--- config.mk ---
export PLATFORM = ihp-sg13g2
export DESIGN_NAME = pipe_ctrl_unit_flat
export DESIGN_NICKNAME = d
export VERILOG_FILES = /design/src/rtl/pipe_ctrl_unit_pkg.sv /design/src/rtl/pipe_ctrl_unit_if.sv /design/src/rtl/pipe_ctrl_unit_ctrl_decode.sv /design/src/rtl/pipe_ctrl_unit.sv /design/src/flat_wrapper.sv
export SDC_FILE = /design/constraint.sdc
export NUM_CORES = 1
export LEC_CHECK = 0
export BUFFER_PORTS_ARGS = -buffer_cell sg13g2_buf_2
export CORE_ASPECT_RATIO = 0.75
export CORE_MARGIN = 20
export CORE_UTILIZATION = 53
export DETAILED_ROUTE_END_ITERATION = 10
export PLACE_DENSITY_LB_ADDON = 0.2
export SLEW_MARGIN = 10
export SYNTH_ARGS = -nofsm -noshare
export SYNTH_HDL_FRONTEND = slang
export SYNTH_SLANG_ARGS = --single-unit
--- constraint.sdc ---
create_clock -name clk -period 1.5 [get_ports clk]
set_input_delay 0.075 -clock clk [delete_from_list [all_inputs] [get_ports clk]]
set_output_delay 0.075 -clock clk [all_outputs]
set_load 0.02 [all_outputs]
--- src/rtl/pipe_ctrl_unit_pkg.sv ---
// Shared definitions for the pipelined control unit: opcode constants,
// control-bundle layout and the hazard classes chosen each cycle.
package pipe_ctrl_unit_pkg;

    // RV32I major opcodes recognised by the decoder
    localparam logic [6:0] OP_R     = 7'b0110011;
    localparam logic [6:0] OP_I     = 7'b0010011;
    localparam logic [6:0] OP_L     = 7'b0000011;
    localparam logic [6:0] OP_S     = 7'b0100011;
    localparam logic [6:0] OP_B     = 7'b1100011;
    localparam logic [6:0] OP_J     = 7'b1101111;
    localparam logic [6:0] OP_JALR  = 7'b1100111;
    localparam logic [6:0] OP_LUI   = 7'b0110111;
    localparam logic [6:0] OP_AUIPC = 7'b0010111;

    // Control-bundle bit positions
    localparam int CB_W         = 7;
    localparam int CB_MEM_READ  = 0;
    localparam int CB_MEM_WRITE = 1;
    localparam int CB_REG_WRITE = 2;
    localparam int CB_MEM_2_REG = 3;
    localparam int CB_ALU_SRC   = 4;
    localparam int CB_BRANCH    = 5;
    localparam int CB_JUMP      = 6;

    // Field order mirrors the bit positions above (mem_read is bit 0)
    typedef struct packed {
        logic jump;
        logic branch;
        logic alu_src;
        logic mem_2_reg;
        logic reg_write;
        logic mem_write;
        logic mem_read;
    } ctrl_bundle_t;

    localparam ctrl_bundle_t CB_BUBBLE = '0;

    // What the pipeline does this cycle, highest priority last
    typedef enum logic [1:0] {
        HZ_ADVANCE,
        HZ_LOAD_USE,
        HZ_REDIRECT,
        HZ_FREEZE
    } hazard_e;

endpackage

--- src/rtl/pipe_ctrl_unit_if.sv ---
// Handshake bundle between the datapath (master) and the control unit (slave).
interface pipe_ctrl_unit_if #(
    parameter int REG_AW = 5,
    parameter int OPC_W  = 7,
    parameter int CNT_W  = 16
);
    logic              id_valid;
    logic [OPC_W-1:0]  id_opcode;
    logic [REG_AW-1:0] id_rs1;
    logic [REG_AW-1:0] id_rs2;
    logic [REG_AW-1:0] id_rd;
    logic              ex_redirect;
    logic              mem_busy;
    logic              pc_write;
    logic              ifid_write;
    logic              ifid_flush;
    logic              ex_alu_src;
    logic              ex_branch;
    logic              ex_jump;
    logic              mem_read;
    logic              mem_write;
    logic              wb_reg_write;
    logic              wb_mem_2_reg;
    logic [REG_AW-1:0] wb_rd;
    logic [CNT_W-1:0]  stall_cnt;
    logic [CNT_W-1:0]  flush_cnt;

    modport master (
        output id_valid, id_opcode, id_rs1, id_rs2, id_rd, ex_redirect, mem_busy,
        input  pc_write, ifid_write, ifid_flush, ex_alu_src, ex_branch, ex_jump,
               mem_read, mem_write, wb_reg_write, wb_mem_2_reg, wb_rd, stall_cnt, flush_cnt
    );

    modport slave (
        input  id_valid, id_opcode, id_rs1, id_rs2, id_rd, ex_redirect, mem_busy,
        output pc_write, ifid_write, ifid_flush, ex_alu_src, ex_branch, ex_jump,
               mem_read, mem_write, wb_reg_write, wb_mem_2_reg, wb_rd, stall_cnt, flush_cnt
    );
endinterface

--- src/rtl/pipe_ctrl_unit_ctrl_decode.sv ---
// Combinational ID-stage decoder: opcode -> control bundle plus source-register usage.
module ctrl_decode
    import pipe_ctrl_unit_pkg::*;
#(
    parameter int OPC_W = 7
)
(
    input  logic             id_valid,
    input  logic [OPC_W-1:0] opcode,
    output ctrl_bundle_t     cb,
    output logic             rs1_used,
    output logic             rs2_used
);
    logic [CB_W-1:0] cb_bits;

    // Opcode lookup; anything unrecognised or not valid stays an all-zero bubble
    always_comb begin
        cb_bits  = '0;
        rs1_used = 1'b0;
        rs2_used = 1'b0;
        if (id_valid) begin
            case (opcode)
                OPC_W'(OP_R): begin
                    cb_bits[CB_REG_WRITE] = 1'b1;
                    rs1_used = 1'b1;
                    rs2_used = 1'b1;
                end
                OPC_W'(OP_I): begin
                    cb_bits[CB_REG_WRITE] = 1'b1;
                    cb_bits[CB_ALU_SRC]   = 1'b1;
                    rs1_used = 1'b1;
                end
                OPC_W'(OP_L): begin
                    cb_bits[CB_MEM_READ]  = 1'b1;
                    cb_bits[CB_REG_WRITE] = 1'b1;
                    cb_bits[CB_MEM_2_REG] = 1'b1;
                    cb_bits[CB_ALU_SRC]   = 1'b1;
                    rs1_used = 1'b1;
                end
                OPC_W'(OP_S): begin
                    cb_bits[CB_MEM_WRITE] = 1'b1;
                    cb_bits[CB_ALU_SRC]   = 1'b1;
                    rs1_used = 1'b1;
                    rs2_used = 1'b1;
                end
                OPC_W'(OP_B): begin
                    cb_bits[CB_BRANCH] = 1'b1;
                    rs1_used = 1'b1;
                    rs2_used = 1'b1;
                end
                OPC_W'(OP_J): begin
                    cb_bits[CB_JUMP]      = 1'b1;
                    cb_bits[CB_REG_WRITE] = 1'b1;
                end
                OPC_W'(OP_JALR): begin
                    cb_bits[CB_JUMP]      = 1'b1;
                    cb_bits[CB_REG_WRITE] = 1'b1;
                    cb_bits[CB_ALU_SRC]   = 1'b1;
                    rs1_used = 1'b1;
                end
                OPC_W'(OP_LUI), OPC_W'(OP_AUIPC): begin
                    cb_bits[CB_REG_WRITE] = 1'b1;
                    cb_bits[CB_ALU_SRC]   = 1'b1;
                end
                default: ;
            endcase
        end
    end

    assign cb = ctrl_bundle_t'(cb_bits);

endmodule

--- src/rtl/pipe_ctrl_unit.sv ---
// Pipelined control unit: decodes in ID, carries control through ID/EX, EX/MEM
// and MEM/WB, and arbitrates freeze / redirect flush / load-use stall.
module pipe_ctrl_unit
    import pipe_ctrl_unit_pkg::*;
#(
    parameter int REG_AW   = 5,
    parameter int OPC_W    = 7,
    parameter int CNT_W    = 16,
    parameter bit ZERO_REG = 1'b1
)
(
    input  logic            clk,
    input  logic            r,
    pipe_ctrl_unit_if.slave bus
);
    ctrl_bundle_t      id_cb;
    logic              id_rs1_used;
    logic              id_rs2_used;
    ctrl_bundle_t      idex_cb_reg;
    logic [REG_AW-1:0] idex_rd_reg;
    logic              exmem_mem_read_reg;
    logic              exmem_mem_write_reg;
    logic              exmem_reg_write_reg;
    logic              exmem_mem_2_reg_reg;
    logic [REG_AW-1:0] exmem_rd_reg;
    logic              memwb_reg_write_reg;
    logic              memwb_mem_2_reg_reg;
    logic [REG_AW-1:0] memwb_rd_reg;
    logic [CNT_W-1:0]  stall_cnt_reg;
    logic [CNT_W-1:0]  flush_cnt_reg;
    logic              rd_guard_ok;
    logic              load_use;
    hazard_e           hz;
    logic              pc_write_en;
    logic              ifid_write_en;
    logic              ifid_flush_en;

    ctrl_decode #(.OPC_W(OPC_W)) u_decode (
        .id_valid (bus.id_valid),
        .opcode   (bus.id_opcode),
        .cb       (id_cb),
        .rs1_used (id_rs1_used),
        .rs2_used (id_rs2_used)
    );

    // With ZERO_REG set, a load into x0 never produces a usable value, so no stall
    assign rd_guard_ok = !ZERO_REG || (idex_rd_reg != '0);
    assign load_use    = idex_cb_reg.mem_read && rd_guard_ok &&
                         ((id_rs1_used && (bus.id_rs1 == idex_rd_reg)) ||
                          (id_rs2_used && (bus.id_rs2 == idex_rd_reg)));

    // Hazard priority: freeze over redirect over load-use
    always_comb begin
        hz = HZ_ADVANCE;
        if (bus.mem_busy)
            hz = HZ_FREEZE;
        else if (bus.ex_redirect)
            hz = HZ_REDIRECT;
        else if (load_use)
            hz = HZ_LOAD_USE;
    end

    // Front-end enables for the selected hazard class
    always_comb begin
        pc_write_en   = 1'b1;
        ifid_write_en = 1'b1;
        ifid_flush_en = 1'b0;
        case (hz)
            HZ_FREEZE, HZ_LOAD_USE: begin
                pc_write_en   = 1'b0;
                ifid_write_en = 1'b0;
            end
            HZ_REDIRECT: ifid_flush_en = 1'b1;
            default: ;
        endcase
    end

    assign bus.pc_write     = r & pc_write_en;
    assign bus.ifid_write   = r & ifid_write_en;
    assign bus.ifid_flush   = r & ifid_flush_en;
    assign bus.ex_alu_src   = idex_cb_reg.alu_src;
    assign bus.ex_branch    = idex_cb_reg.branch;
    assign bus.ex_jump      = idex_cb_reg.jump;
    assign bus.mem_read     = exmem_mem_read_reg;
    assign bus.mem_write    = exmem_mem_write_reg;
    assign bus.wb_reg_write = memwb_reg_write_reg;
    assign bus.wb_mem_2_reg = memwb_mem_2_reg_reg;
    assign bus.wb_rd        = memwb_rd_reg;
    assign bus.stall_cnt    = stall_cnt_reg;
    assign bus.flush_cnt    = flush_cnt_reg;

    // Stage control registers: freeze holds everything, stall/redirect inject a bubble into ID/EX
    always_ff @(posedge clk or negedge r) begin
        if (!r) begin
            idex_cb_reg         <= CB_BUBBLE;
            idex_rd_reg         <= '0;
            exmem_mem_read_reg  <= 1'b0;
            exmem_mem_write_reg <= 1'b0;
            exmem_reg_write_reg <= 1'b0;
            exmem_mem_2_reg_reg <= 1'b0;
            exmem_rd_reg        <= '0;
            memwb_reg_write_reg <= 1'b0;
            memwb_mem_2_reg_reg <= 1'b0;
            memwb_rd_reg        <= '0;
        end else if (hz != HZ_FREEZE) begin
            if (hz == HZ_ADVANCE) begin
                idex_cb_reg <= id_cb;
                idex_rd_reg <= bus.id_valid ? bus.id_rd : '0;
            end else begin
                idex_cb_reg <= CB_BUBBLE;
                idex_rd_reg <= '0;
            end
            exmem_mem_read_reg  <= idex_cb_reg.mem_read;
            exmem_mem_write_reg <= idex_cb_reg.mem_write;
            exmem_reg_write_reg <= idex_cb_reg.reg_write;
            exmem_mem_2_reg_reg <= idex_cb_reg.mem_2_reg;
            exmem_rd_reg        <= idex_rd_reg;
            memwb_reg_write_reg <= exmem_reg_write_reg;
            memwb_mem_2_reg_reg <= exmem_mem_2_reg_reg;
            memwb_rd_reg        <= exmem_rd_reg;
        end
    end

    // Saturating stall and flush counters
    always_ff @(posedge clk or negedge r) begin
        if (!r) begin
            stall_cnt_reg <= '0;
            flush_cnt_reg <= '0;
        end else begin
            if ((hz == HZ_LOAD_USE) && (stall_cnt_reg != '1))
                stall_cnt_reg <= stall_cnt_reg + CNT_W'(1);
            if ((hz == HZ_REDIRECT) && (flush_cnt_reg != '1))
                flush_cnt_reg <= flush_cnt_reg + CNT_W'(1);
        end
    end

endmodule

--- src/flat_wrapper.sv ---
// flat-port wrapper written by rule: the top's interface ports become plain ports
module pipe_ctrl_unit_flat import pipe_ctrl_unit_pkg::*;
#(
    parameter int REG_AW   = 5,
    parameter int OPC_W    = 7,
    parameter int CNT_W    = 16,
    parameter bit ZERO_REG = 1'b1
)
  (clk, r, bus_id_valid, bus_id_opcode, bus_id_rs1, bus_id_rs2, bus_id_rd, bus_ex_redirect, bus_mem_busy, bus_pc_write, bus_ifid_write, bus_ifid_flush, bus_ex_alu_src, bus_ex_branch, bus_ex_jump, bus_mem_read, bus_mem_write, bus_wb_reg_write, bus_wb_mem_2_reg, bus_wb_rd, bus_stall_cnt, bus_flush_cnt);
  pipe_ctrl_unit_if #(.REG_AW(REG_AW), .OPC_W(OPC_W), .CNT_W(CNT_W)) bus_i ();
  input  logic clk;
  input  logic r;
  input wire logic [$bits(bus_i.id_valid)-1:0] bus_id_valid;
  input wire logic [$bits(bus_i.id_opcode)-1:0] bus_id_opcode;
  input wire logic [$bits(bus_i.id_rs1)-1:0] bus_id_rs1;
  input wire logic [$bits(bus_i.id_rs2)-1:0] bus_id_rs2;
  input wire logic [$bits(bus_i.id_rd)-1:0] bus_id_rd;
  input wire logic [$bits(bus_i.ex_redirect)-1:0] bus_ex_redirect;
  input wire logic [$bits(bus_i.mem_busy)-1:0] bus_mem_busy;
  output wire logic [$bits(bus_i.pc_write)-1:0] bus_pc_write;
  output wire logic [$bits(bus_i.ifid_write)-1:0] bus_ifid_write;
  output wire logic [$bits(bus_i.ifid_flush)-1:0] bus_ifid_flush;
  output wire logic [$bits(bus_i.ex_alu_src)-1:0] bus_ex_alu_src;
  output wire logic [$bits(bus_i.ex_branch)-1:0] bus_ex_branch;
  output wire logic [$bits(bus_i.ex_jump)-1:0] bus_ex_jump;
  output wire logic [$bits(bus_i.mem_read)-1:0] bus_mem_read;
  output wire logic [$bits(bus_i.mem_write)-1:0] bus_mem_write;
  output wire logic [$bits(bus_i.wb_reg_write)-1:0] bus_wb_reg_write;
  output wire logic [$bits(bus_i.wb_mem_2_reg)-1:0] bus_wb_mem_2_reg;
  output wire logic [$bits(bus_i.wb_rd)-1:0] bus_wb_rd;
  output wire logic [$bits(bus_i.stall_cnt)-1:0] bus_stall_cnt;
  output wire logic [$bits(bus_i.flush_cnt)-1:0] bus_flush_cnt;
  assign bus_i.id_valid = bus_id_valid;
  assign bus_i.id_opcode = bus_id_opcode;
  assign bus_i.id_rs1 = bus_id_rs1;
  assign bus_i.id_rs2 = bus_id_rs2;
  assign bus_i.id_rd = bus_id_rd;
  assign bus_i.ex_redirect = bus_ex_redirect;
  assign bus_i.mem_busy = bus_mem_busy;
  assign bus_pc_write = bus_i.pc_write;
  assign bus_ifid_write = bus_i.ifid_write;
  assign bus_ifid_flush = bus_i.ifid_flush;
  assign bus_ex_alu_src = bus_i.ex_alu_src;
  assign bus_ex_branch = bus_i.ex_branch;
  assign bus_ex_jump = bus_i.ex_jump;
  assign bus_mem_read = bus_i.mem_read;
  assign bus_mem_write = bus_i.mem_write;
  assign bus_wb_reg_write = bus_i.wb_reg_write;
  assign bus_wb_mem_2_reg = bus_i.wb_mem_2_reg;
  assign bus_wb_rd = bus_i.wb_rd;
  assign bus_stall_cnt = bus_i.stall_cnt;
  assign bus_flush_cnt = bus_i.flush_cnt;
  pipe_ctrl_unit #(.REG_AW(REG_AW), .OPC_W(OPC_W), .CNT_W(CNT_W), .ZERO_REG(ZERO_REG)) u_core (.clk(clk), .r(r), .bus(bus_i));
endmodule
# == Word level (Yosys, flattened, before mapping) ==
# Cells that the tools add are included.
# op_classes
n_addsub,2
reduce_logical,15
bitwise_logic,2
n_eq_ne,17
mux,19
# ops
operator,n
"16-bit by 1-bit adder with 16-bit output, second input constant",2
"16-bit != test, second input constant",2
"7-bit by 6-bit == test with 1-bit output, second input constant",3
"7-bit == test, second input constant",3
"7-bit by 5-bit == test with 1-bit output, second input constant",2
7-bit 2-to-1 mux,2
1-bit 2-to-1 mux,13
6-bit OR reduction,2
5-bit == test,2
5-bit 2-to-1 mux,2
"7-bit by 2-bit == test with 1-bit output, second input constant",1
7-bit OR reduction,1
1-bit logical AND,6
5-bit nonzero test,1
"2-bit == test, second input constant",2
2-bit 2-to-1 mux,2
2-bit OR reduction,2
3-bit OR reduction,1
1-bit bitwise AND,2
"2-bit by 1-bit == test with 1-bit output, second input constant",1
2-bit logical NOT,1
"2-bit != test, second input constant",1
1-bit logical OR,1
# word_totals
inputBits,27
word_cells,73
regBits,60
out_inout_bits,47

# == Longest topological paths before layout ==
# Gate-level depths: netlist of run 1.
# depth
depth_word,14
mapped_depth,8
depth_no_buf,6

# == Hierarchy ==
# From an unflattened synthesis of run 1, not the netlist that was laid out.
# hier_totals
hier_cells,286
area_unflattened_um2,5316.2
# by_module_without_submodules
module,seq_area_each_um2,area_per_inst_um2,cells_per_inst,n_inst
pipe_ctrl_unit,2939.3,5069.4,261,1
ctrl_decode,0.0,246.8,25,1

# == Worst setup path before layout of run 1 ==
# OpenSTA, ideal clock, no wires.
# synth_path
path_type,reg2reg
startpoint,"register u_core.stall_cnt_reg[0], in the netlist u_core.bus.stall_cnt[0]"
endpoint,"register u_core.stall_cnt_reg[6], in the netlist u_core.bus.stall_cnt[6]"
synth_period_minus_slack_ns,1.339
setup_ns,0.128
required_time_ns,1.372
path_slack_ns,0.161
path_buffers,2
arrival_time_ns,1.211
stages_incl_launch_ff,9
path_cell_list,dfrbpq_1 > and4_1 > and4_1 > buf_2 > and4_1 > nand2_1 > buf_2 > nand4_1 > xnor2_1
# synth_via
elab_chain_len,2
elab_cells_between_ends,3
cone_classes,add/sub: 1; eq/ne: 1; reduce/logical: 1
# synth_rtl
element,line,text
"start, declared",pipe_ctrl_unit.sv:29,logic [CNT_W-1:0] stall_cnt_reg;
"start signal, assigned",pipe_ctrl_unit.sv:131,stall_cnt_reg <= stall_cnt_reg + CNT_W'(1);
"parallel branches: the longest is 2 deep, another holds 16-bit by 1-bit adder with 16-bit output",n/a,
# Several ways; the timed one is not identified.
# A chain may end at the register's enable or synchronous reset.

# == Worst setup path after layout of run 1 ==
# layout_path
startpoint,register u_core.idex_rd_reg[3]
endpoint,register u_core.exmem_rd_reg[3]
# layout_via
elab_chain_len,8
elab_cells_between_ends,12
cone_classes,eq/ne: 3; mux: 3; reduce/logical: 6
# layout_rtl
element,line,text
"start, declared",pipe_ctrl_unit.sv:20,logic [REG_AW-1:0] idex_rd_reg;
"start signal, assigned",pipe_ctrl_unit.sv:108,idex_rd_reg <= bus.id_valid ? bus.id_rd : '0;
5-bit == test (on tied branches),"pipe_ctrl_unit.sv:49, pipe_ctrl_unit.sv:50",
1-bit logical AND (on tied branches),"pipe_ctrl_unit.sv:49, pipe_ctrl_unit.sv:50",
1-bit logical OR,pipe_ctrl_unit.sv:49,((id_rs1_used && (bus.id_rs1 == idex_rd_reg)) ||
1-bit logical AND,pipe_ctrl_unit.sv:48,assign load_use = idex_cb_reg.mem_read && rd_guard_ok &&
1-bit 2-to-1 mux,pipe_ctrl_unit.sv:59,else if (load_use)
2-bit 2-to-1 mux,pipe_ctrl_unit.sv:57,else if (bus.ex_redirect)
2-bit 2-to-1 mux,pipe_ctrl_unit.sv:55,if (bus.mem_busy)
2-bit != test,pipe_ctrl_unit.sv:105,end else if (hz != HZ_FREEZE) begin
"end signal, assigned",pipe_ctrl_unit.sv:117,exmem_rd_reg <= idex_rd_reg;
"end, declared",pipe_ctrl_unit.sv:25,logic [REG_AW-1:0] exmem_rd_reg;
# Several ways; a longest one is shown, not always the timed one.

==> run summary, run 1 <==
### Drt
• Detailed Route Iter0 Violations: 156
• Routed WL: 10.2 mm
• per-cell routed wire length: 26.1 µm
• final routed DRC violation total: 0
• Pre-Repair DR Iteration Count: 4
• Vias: 2,311
• ANT nets after route: 0
• DR vias/cell: 5.90

### Floorplan
• DIE HEIGHT: 124 µm
• initial core utilization: 56.1%
• Die Span X: 152 µm
• Well-Tap Cells: 0
• count of standard-cell rows: 21
• number of primary I/O pins: 74
• Core ar.: 0.00884 mm²
• overall die area: 0.0188 mm²

### Cells and area
• number of antenna cells inserted: 0
• number of nets in the layout: 415
• final instance area: 0.00650 mm²
• share of cells above drive strength 1: 26.5%
• Area growth syn-to-layout: 31.2%
• final core occ: 73.6%

### Power
• part of the power in combinational logic: 9.0%
• Sw Share: 18.0%
• IR Drop Worst-Case VDD: 0.00640 V
• sequential power share: 58.9%
• switching power: 0.000705 W
• power consumption: 0.00392 W
• Int Pwr: 0.00322 W
• clock network power share: 32.1%
• Leak: 194 nW
• pwr/cell area: 603 mW/mm²

### Worst setup path
• CP max stage delay: 0.22 ns
• kind of start point of the critical path: flip-flop
• Crit Reg-Reg Endpoint: u_core.exmem_rd_reg[3]
• kind of capture point of the worst setup path: flip-flop
• CP max stage cell: sg13g2_dfrbpq_2
• reg2reg start: u_core.idex_rd_reg[3]
• number of cells traversed by the worst register-to-register path: 16
• register-to-register setup slack: -0.007 ns
• Max FO, Critical Path: 5
• WP buf/inv: 15
• cell class contributing the biggest share of worst-path delay: buffers and inverters
• Arr. time, crit path: 1.72 ns
• data required time at the worst endpoint: 1.71 ns
• dominant cell type by count on the critical path: sg13g2_buf_1
• Worst Setup Path Type: flip-flop to flip-flop
• critical-path cell list: buf_1 -> buf_1 -> buf_1 -> buf_1 -> buf_1 -> buf_1 -> buf_1 -> buf_1 -> buf_1 -> buf_1 -> buf_1 -> buf_1 -> buf_1 -> buf_1 -> buf_1 -> mux2_1

### STA
• final setup TNS: -0.00662 ns
• number of max-fanout violations in the final report: 1
• measured slew at the worst slew-check pin: 0.235 ns
• number of slew-limit violations in the final report: 0
• unrepaired setup endpoints after global routing: yes
• maximum clock rate: 664 MHz
• Final min period: 1.51 ns
• final worst clock skew: 0.00680 ns
• hold_ws: 0.0292 ns
• hold violation count in the final report: 0
• max_slew headroom: 90.6%
• worst setup slack after layout: -0.00662 ns
• ratio of final minimum period to clock period: 100%
• Final setup violation count: 1

### Synthesis
• share of the yosys chip area belonging to registers: 57.3%
• Synth cell types: 28
• synthesized instance count: 250
• ranking of synthesized cells by instance count: 58 x sg13g2_dfrbpq_1, 23 x sg13g2_xnor2_1, 22 x sg13g2_nand2_1
• fraction of post-synthesis cell area in the top cell type by area: 57.3%
• leading post-synthesis cells by cell area: sg13g2_dfrbpq_1 57%, sg13g2_mux2_1 7.0%, sg13g2_xnor2_1 6.7%, sg13g2_nand4_1 3.7%, sg13g2_nand2_1 3.2%
• Synthesis Warnings: 1
• post-synthesis instance area: 0.00496 mm²
• post-synthesis cell type with the largest combined area: sg13g2_dfrbpq_1
• top-count cell post-synth: sg13g2_dfrbpq_1
• Synth Flop Type: sg13g2_dfrbpq_1
• register bit total from synthesis: 58
• per-instance average area after synthesis: 19.8 µm²
• synthesized netlist net count: 277

### Worst hold path
• worst hold-check path type: input pin to flip-flop
• worst hold path endpoint: u_core.bus.ex_jump
• critical hold path startpoint: bus_id_opcode[1]
• worst hold stages: 4

### Global routing
• pin count of the biggest net entering global routing: 17
• vias in the first global route: 2,258
• antenna violations before repair: 0
• leftover overflow at the end of global routing: 0
• total routing resource utilization after global routing: 7.32%
• first-pass GRT wire length: 15.1 mm

### Clock network
• root buffer selected by CTS: sg13g2_buf_4
• level count of the clock H-tree: 4
• CTS tree: built
• clock latency at the later pin of the worst-skew pair: 0.33 ns
• number of sinks handled by clock tree synthesis: 58
• maximum clock path buffer count: 2
• clock transition time at the flip-flop clock pins of the worst setup and hold paths: 0.03 ns
• total clock buffers created by CTS: 17

### Placement
• area of placed instances: 0.00569 mm²
• half-perimeter wire length after detailed placement: 7.49 mm
• port bufs: 73
• routability cong.: 0.533

### Status
• result of the run: finished with violations
• failing checks: fanout limit, setup timing

### Flow run
• max_cap viols: 0

cell usage in the layout, fill, tap and decap left out, drive strengths merged, types with 3 or more instances in the layout:
cell           n
a21oi          5
nor2           7
buf          134
nand2b         4
o21ai         13
mux2          19
dlygate4sd3   10
a21o           4
xnor2         23
nor3           7
xor2          11
nand4         17
inv           20
nand2         22
nor4           4
nand3         11
nand3b         3
and4           4
and2          11
dfrbpq        58
logic make-up (layout without fill, tap and decap cells):
group / Yosys count / after routing / share of synthesized area (%)
AOI/OAI and AO/OA: 23 / 23 / 4.65
xor gates and xnor gates: 34 / 34 / 9.96
buffers and inverters: 22 / 164 / 3.19
DFF: 58 / 58 / 57.3
muxes: 19 / 19 / 6.96
and+or+nand+nor: 94 / 94 / 17.9
power by group through the flow:
stage	combinational, W	clock [W]	sequential (W)
6_report	0.000354	0.00126	0.00231
3_5_place_dp	0.000321	0	0.00233
4_1_cts	0.000340	0.00128	0.00231
5_1_grt	0.000384	0.00134	0.00232
2_1_floorplan	0.000119	0	0.00236
3_3_place_gp	0.000314	0	0.00232
layer usage:
layer / vias to the layer above / routed length [µm] / GRT usage, %
Metal5: - / 0 / 0
Metal4: 0 / 342 / 0
Metal3: 65 / 4670 / 11.9
Metal2: 1047 / 5220 / 18.2
Metal1: 1199 / - / -
metrics by stage:
stage | worst slack [ns] | cells
floorplan | 0.161 | 250
global placement | 0.0554 | 336
detailed placement | 0.0295 | 336
CTS | 0.0104 | 370
global route | -0.116 | 392
finish | -0.00662 | 392
how the worst max path moves through the flow:
stage	from	to	slack (ns)	depth (start not counted)
final	u_core.idex_rd_reg[3]	u_core.exmem_rd_reg[3]	-0.007	16
after global routing	u_core.idex_rd_reg[3]	u_core.exmem_rd_reg[3]	-0.12	16
after CTS	u_core.idex_rd_reg[4]	bus_ifid_write	0.01	7
after detailed placement	u_core.idex_rd_reg[1]	u_core.bus.stall_cnt[6]	0.03	7
after global placement	u_core.idex_rd_reg[1]	u_core.bus.stall_cnt[6]	0.06	7
after floorplan	u_core.bus.stall_cnt[0]	u_core.bus.stall_cnt[6]	0.16	8
final cells by class:
type / instances / area, µm²
clock buffer: 17 / 392
sequential: 58 / 2850
inverter: 14 / 76.2
timing repair buffer: 127 / 1170
fill: 382 / 2340
clock inverter: 6 / 32.7
multi-input combinational: 170 / 1980
worst min-delay path: stages:
cell	delay, ns
sg13g2_buf_2	0.06
sg13g2_and2_1	0.08
sg13g2_nand4_1	0.05
sg13g2_o21ai_1	0.05
what timing repair did:
item,CTS,global route
gates resized for setup,3,8
hold buffers,10,0
endpoints found under the setup margin,2,15
hold endpoints to repair,13,0
setup buffers,1,22
pin swaps,2,5
No activity file was read; power rests on OpenSTA's default activity.
==> inputs of run 2 (changes only) <==
--- a/config.mk
+++ b/config.mk
@@ -7,11 +7,11 @@
 export LEC_CHECK = 0
 export BUFFER_PORTS_ARGS = -buffer_cell sg13g2_buf_2
 export CORE_ASPECT_RATIO = 0.75
-export CORE_MARGIN = 20
-export CORE_UTILIZATION = 53
+export CORE_UTILIZATION = 54
 export DETAILED_ROUTE_END_ITERATION = 10
 export PLACE_DENSITY_LB_ADDON = 0.2
 export SLEW_MARGIN = 10
 export SYNTH_ARGS = -nofsm -noshare
 export SYNTH_HDL_FRONTEND = slang
+export SYNTH_HIERARCHICAL = 1
 export SYNTH_SLANG_ARGS = --single-unit
==> run 2 against run 1 <==
The run ends with fanout limit unresolved; cell count grew 4.8%; largest power group unchanged; critical endpoint is now bus_ifid_write; clock skew shrank 0.0025 ns; sequential power grew 2%; total power grew 0.88%; first-iteration DRC count shrank 31%.
==> run summary, run 2 <==
### Status
• result of the run: finished with violations
• failing checks: fanout limit

### Worst setup path
• kind of capture point of the worst setup path: output port
• kind of start point of the critical path: flip-flop
• number of cells traversed by the worst register-to-register path: 8, -8
• Max FO, Critical Path: 3, -2
• Worst Setup Path Type: flip-flop to output port
• Arr. time, crit path: 1.42 ns, -0.30 ns
• data required time at the worst endpoint: 1.42 ns, -0.29 ns

### Drt
• total length of routed Metal4 wires: 145 µm, -58%
• DR vias/cell: 5.80, -1.6%
• Vias: 2,385, +3.2%
• ANT nets after route: 0, unchanged
• final routed DRC violation total: 0, unchanged
• Metal3 wirelength from detailed routing: 4.59 mm, -1.8%
• Pre-Repair DR Iteration Count: 4, unchanged
• Routed WL: 10.3 mm, +0.47%
• post-route Metal2 wirelength: 5.55 mm, +6.3%
• Detailed Route Iter0 Violations: 108, -31%
• per-cell routed wire length: 25.0 µm, -4.2%

### Cells and area
• most common cell after layout, fill and taps aside: sg13g2_buf_2
• fill count: 424, +11%
• area taken by flip-flops and latches: 0.00294 mm², +3.3%
• number of nets in the layout: 436, +5.1%
• most frequent cells in the layout: 74 x sg13g2_buf_2, 57 x sg13g2_dfrbpq_1, 27 x sg13g2_inv_1, 26 x sg13g2_buf_1, 23 x sg13g2_xor2_1
• final core occ: 71.3%, -2.2 points
• Area growth syn-to-layout: 27.5%
• share of cells above drive strength 1: 25.8%, -0.74 points
• multi-input gate area in the final layout: 0.00218 mm², +9.6%
• number of antenna cells inserted: 0, unchanged
• non-filler cells, final: 411, +4.8%

### Global routing
• pin count of the biggest net entering global routing: 17, unchanged
• leftover overflow at the end of global routing: 0, unchanged
• first-pass GRT wire length: 16.1 mm, +6.3%
• total routing resource utilization after global routing: 8.06%, +0.74 points
• antenna violations before repair: 0, unchanged
• vias in the first global route: 2,529, +12%

### STA
• measured slew at the worst slew-check pin: 0.393 ns, +0.157 ns
• max_slew headroom: 84.3%, -6.3 points
• unrepaired setup endpoints after global routing: yes
• number of max-fanout violations in the final report: 1, unchanged
• hold violation count in the final report: 0, unchanged
• hold_ws: 0.0334 ns, +0.00414 ns
• final worst clock skew: 0.00432 ns, -0.00248 ns
• ratio of final minimum period to clock period: 99.6%, -0.87 points
• maximum clock rate: 670 MHz, +0.87%
• Final setup violation count: 0, -1
• number of slew-limit violations in the final report: 0, unchanged
• Final min period: 1.49 ns, -0.0130 ns

### Clock network
• number of sinks handled by clock tree synthesis: 60, +3.4%
• CTS tree: built
• total clock buffers created by CTS: 17, unchanged
• root buffer selected by CTS: sg13g2_buf_4
• maximum clock path buffer count: 2, unchanged
• level count of the clock H-tree: 4, unchanged
• clock latency at the later pin of the worst-skew pair: 0.33 ns, about the same
• clock transition time at the flip-flop clock pins of the worst setup and hold paths: 0.03 ns, about the same

### Synthesis
• per-instance average area after synthesis: 18.6 µm², -6.2%
• fraction of post-synthesis cell area in the top cell type by area: 55.3%, -2.1 points
• Synth cell types: 29, +3.6%
• post-synthesis instance area: 0.00532 mm², +7.3%
• register bit total from synthesis: 60, +3.4%
• ranking of synthesized cells by instance count: 60 x sg13g2_dfrbpq_1, 23 x sg13g2_inv_1, 23 x sg13g2_xor2_1
• Synth Flop Type: sg13g2_dfrbpq_1
• leading post-synthesis cells by cell area: sg13g2_dfrbpq_1 55%, sg13g2_mux2_1 6.5%, sg13g2_xor2_1 6.3%, sg13g2_o21ai_1 3.1%, sg13g2_nand2_1 3.0%
• synthesized instance count: 286, +14%
• synthesized netlist net count: 313, +13%
• Synthesis Warnings: 5, +4
• share of the yosys chip area belonging to registers: 55.3%, -2.1 points
• top-count cell post-synth: sg13g2_dfrbpq_1
• post-synthesis cell type with the largest combined area: sg13g2_dfrbpq_1

### Floorplan
• Core ar.: 0.00950 mm², +7.5%
• number of primary I/O pins: 74, unchanged
• count of standard-cell rows: 22, +4.8%
• DIE HEIGHT: 121 µm, -2.3%
• Well-Tap Cells: 0, unchanged
• overall die area: 0.0181 mm², -3.6%
• Die Span X: 150 µm, -1.4%
• initial core utilization: 56.0%, -0.096 points

### Placement
• placed cells: 373, +11%
• half-perimeter wire length after detailed placement: 7.79 mm, +4.0%
• port bufs: 73, unchanged
• routability cong.: 0.509, -4.4%

### Power
• pwr/cell area: 584 mW/mm², -3.2%
• switching power: 0.000693 W, -1.6%
• Leak: 218 nW, +12%
• part of the power in combinational logic: 8.7%, -0.3 points
• sequential power share: 59.5%, +0.6 points
• IR Drop Worst-Case VDD: 0.0169 V, +160%
• Int Pwr: 0.00326 W, +1.4%
• Sw Share: 17.5%, -0.45 points
• clock network power share: 31.8%, -0.3 points

### Worst hold path
• worst hold-check path type: input pin to flip-flop
• worst hold stages: 4, unchanged

### Flow run
• max_cap viols: 0, unchanged

==> run 2: changes by cell type after synthesis, moves of 5 or more <==
cell and delta:
sg13g2_xnor2_1 -14, sg13g2_nand4_1 -10, sg13g2_o21ai_1 +5, sg13g2_inv_1 +9
sg13g2_nand3_1 +6, sg13g2_and2_1 -6, sg13g2_a21oi_1 +6, sg13g2_nor3_1 +9
sg13g2_or2_1 +5, sg13g2_xor2_1 +12
==> run 2: power by group through the flow <==
stage               Combinational, W  Clock, W  Sequential [W]
finish                      0.000345   0.00126         0.00236
global route                0.000378   0.00136         0.00237
CTS                         0.000341   0.00128         0.00236
detailed placement          0.000324         0         0.00238
global placement            0.000318         0         0.00237
floorplan                   0.000123         0         0.00241
==> run 2: timing repair <==
action	in CTS	in global routing
hold buffers	12	0
pin swaps	2	3
setup endpoints to repair	2	2
setup buffers	2	3
endpoints found under the hold margin	9	0
gates resized for setup	1	9
cloned	0	0
==> run 2: cells by family after synthesis <==
logic type,count (synthesis),synth area share [%]
compound gates,30,5.22
xor+xnor,32,8.74
buf+inv,34,4.30
flops,60,55.3
mux,19,6.48
simple gates,111,20.0
==> run 2: critical path, stage by stage (launching register included) <==
cell	delay (ns)
sg13g2_dfrbpq_1	0.20
sg13g2_buf_1	0.12
sg13g2_or4_1	0.19
sg13g2_o21ai_1	0.22
sg13g2_nor2_2	0.12
sg13g2_a21oi_2	0.14
sg13g2_buf_8	0.11
==> run 2: path summary, 6_finish.rpt <==
| kind | startpoint | slack [ns] | end |
|---|---|---|---|
| setup / recovery | u_core/idex_rd_reg[2] | 0.006 | bus_ifid_write |
| hold / removal | bus_id_opcode[4] | 0.03 | u_core/idex_cb_reg[1] |
| setup reg to reg | u_core/idex_rd_reg[1] | 0.07 | u_core/bus.stall_cnt[12] |
| hold reg to reg | u_core/bus.stall_cnt[10] | 0.29 | u_core/bus.stall_cnt[10] |
| max in group asynchronous | r | 0.66 | u_core/bus.ex_alu_src |
| min in group asynchronous | r | 0.32 | u_core/bus.stall_cnt[11] |
==> run 2: layout make-up <==
cell class | instances | area share (%)
clock buffers | 17 | 5.78
repair buffers | 115 | 16.5
inverters | 23 | 1.85
multi-input cells | 192 | 32.1
clock inverters | 4 | 0.321
flip-flops and latches | 60 | 43.5
==> run 2: through the flow <==
stage	total power, W	setup TNS [ns]	cell area, µm²	setup slack, ns
3_3_place_gp	0.00269	0	6060	0.122
4_1_cts	0.00398	0	6690	0.00104
2_1_floorplan	0.00253	0	5320	0.189
3_5_place_dp	0.00270	0	6060	0.0455
5_1_grt	0.00410	-0.109	6780	-0.0547
6_report	0.00396	0	6780	0.00640
==> run 2: layer usage <==
| layer | part of all wire, % | global-route usage [%] | up-vias |
|---|---|---|---|
| Metal5 | 0 | 0 | - |
| Metal1 | - | - | 1276 |
| Metal2 | 54 | 19.7 | 1071 |
| Metal4 | 1.4 | 0 | 0 |
| Metal3 | 45 | 13.3 | 38 |
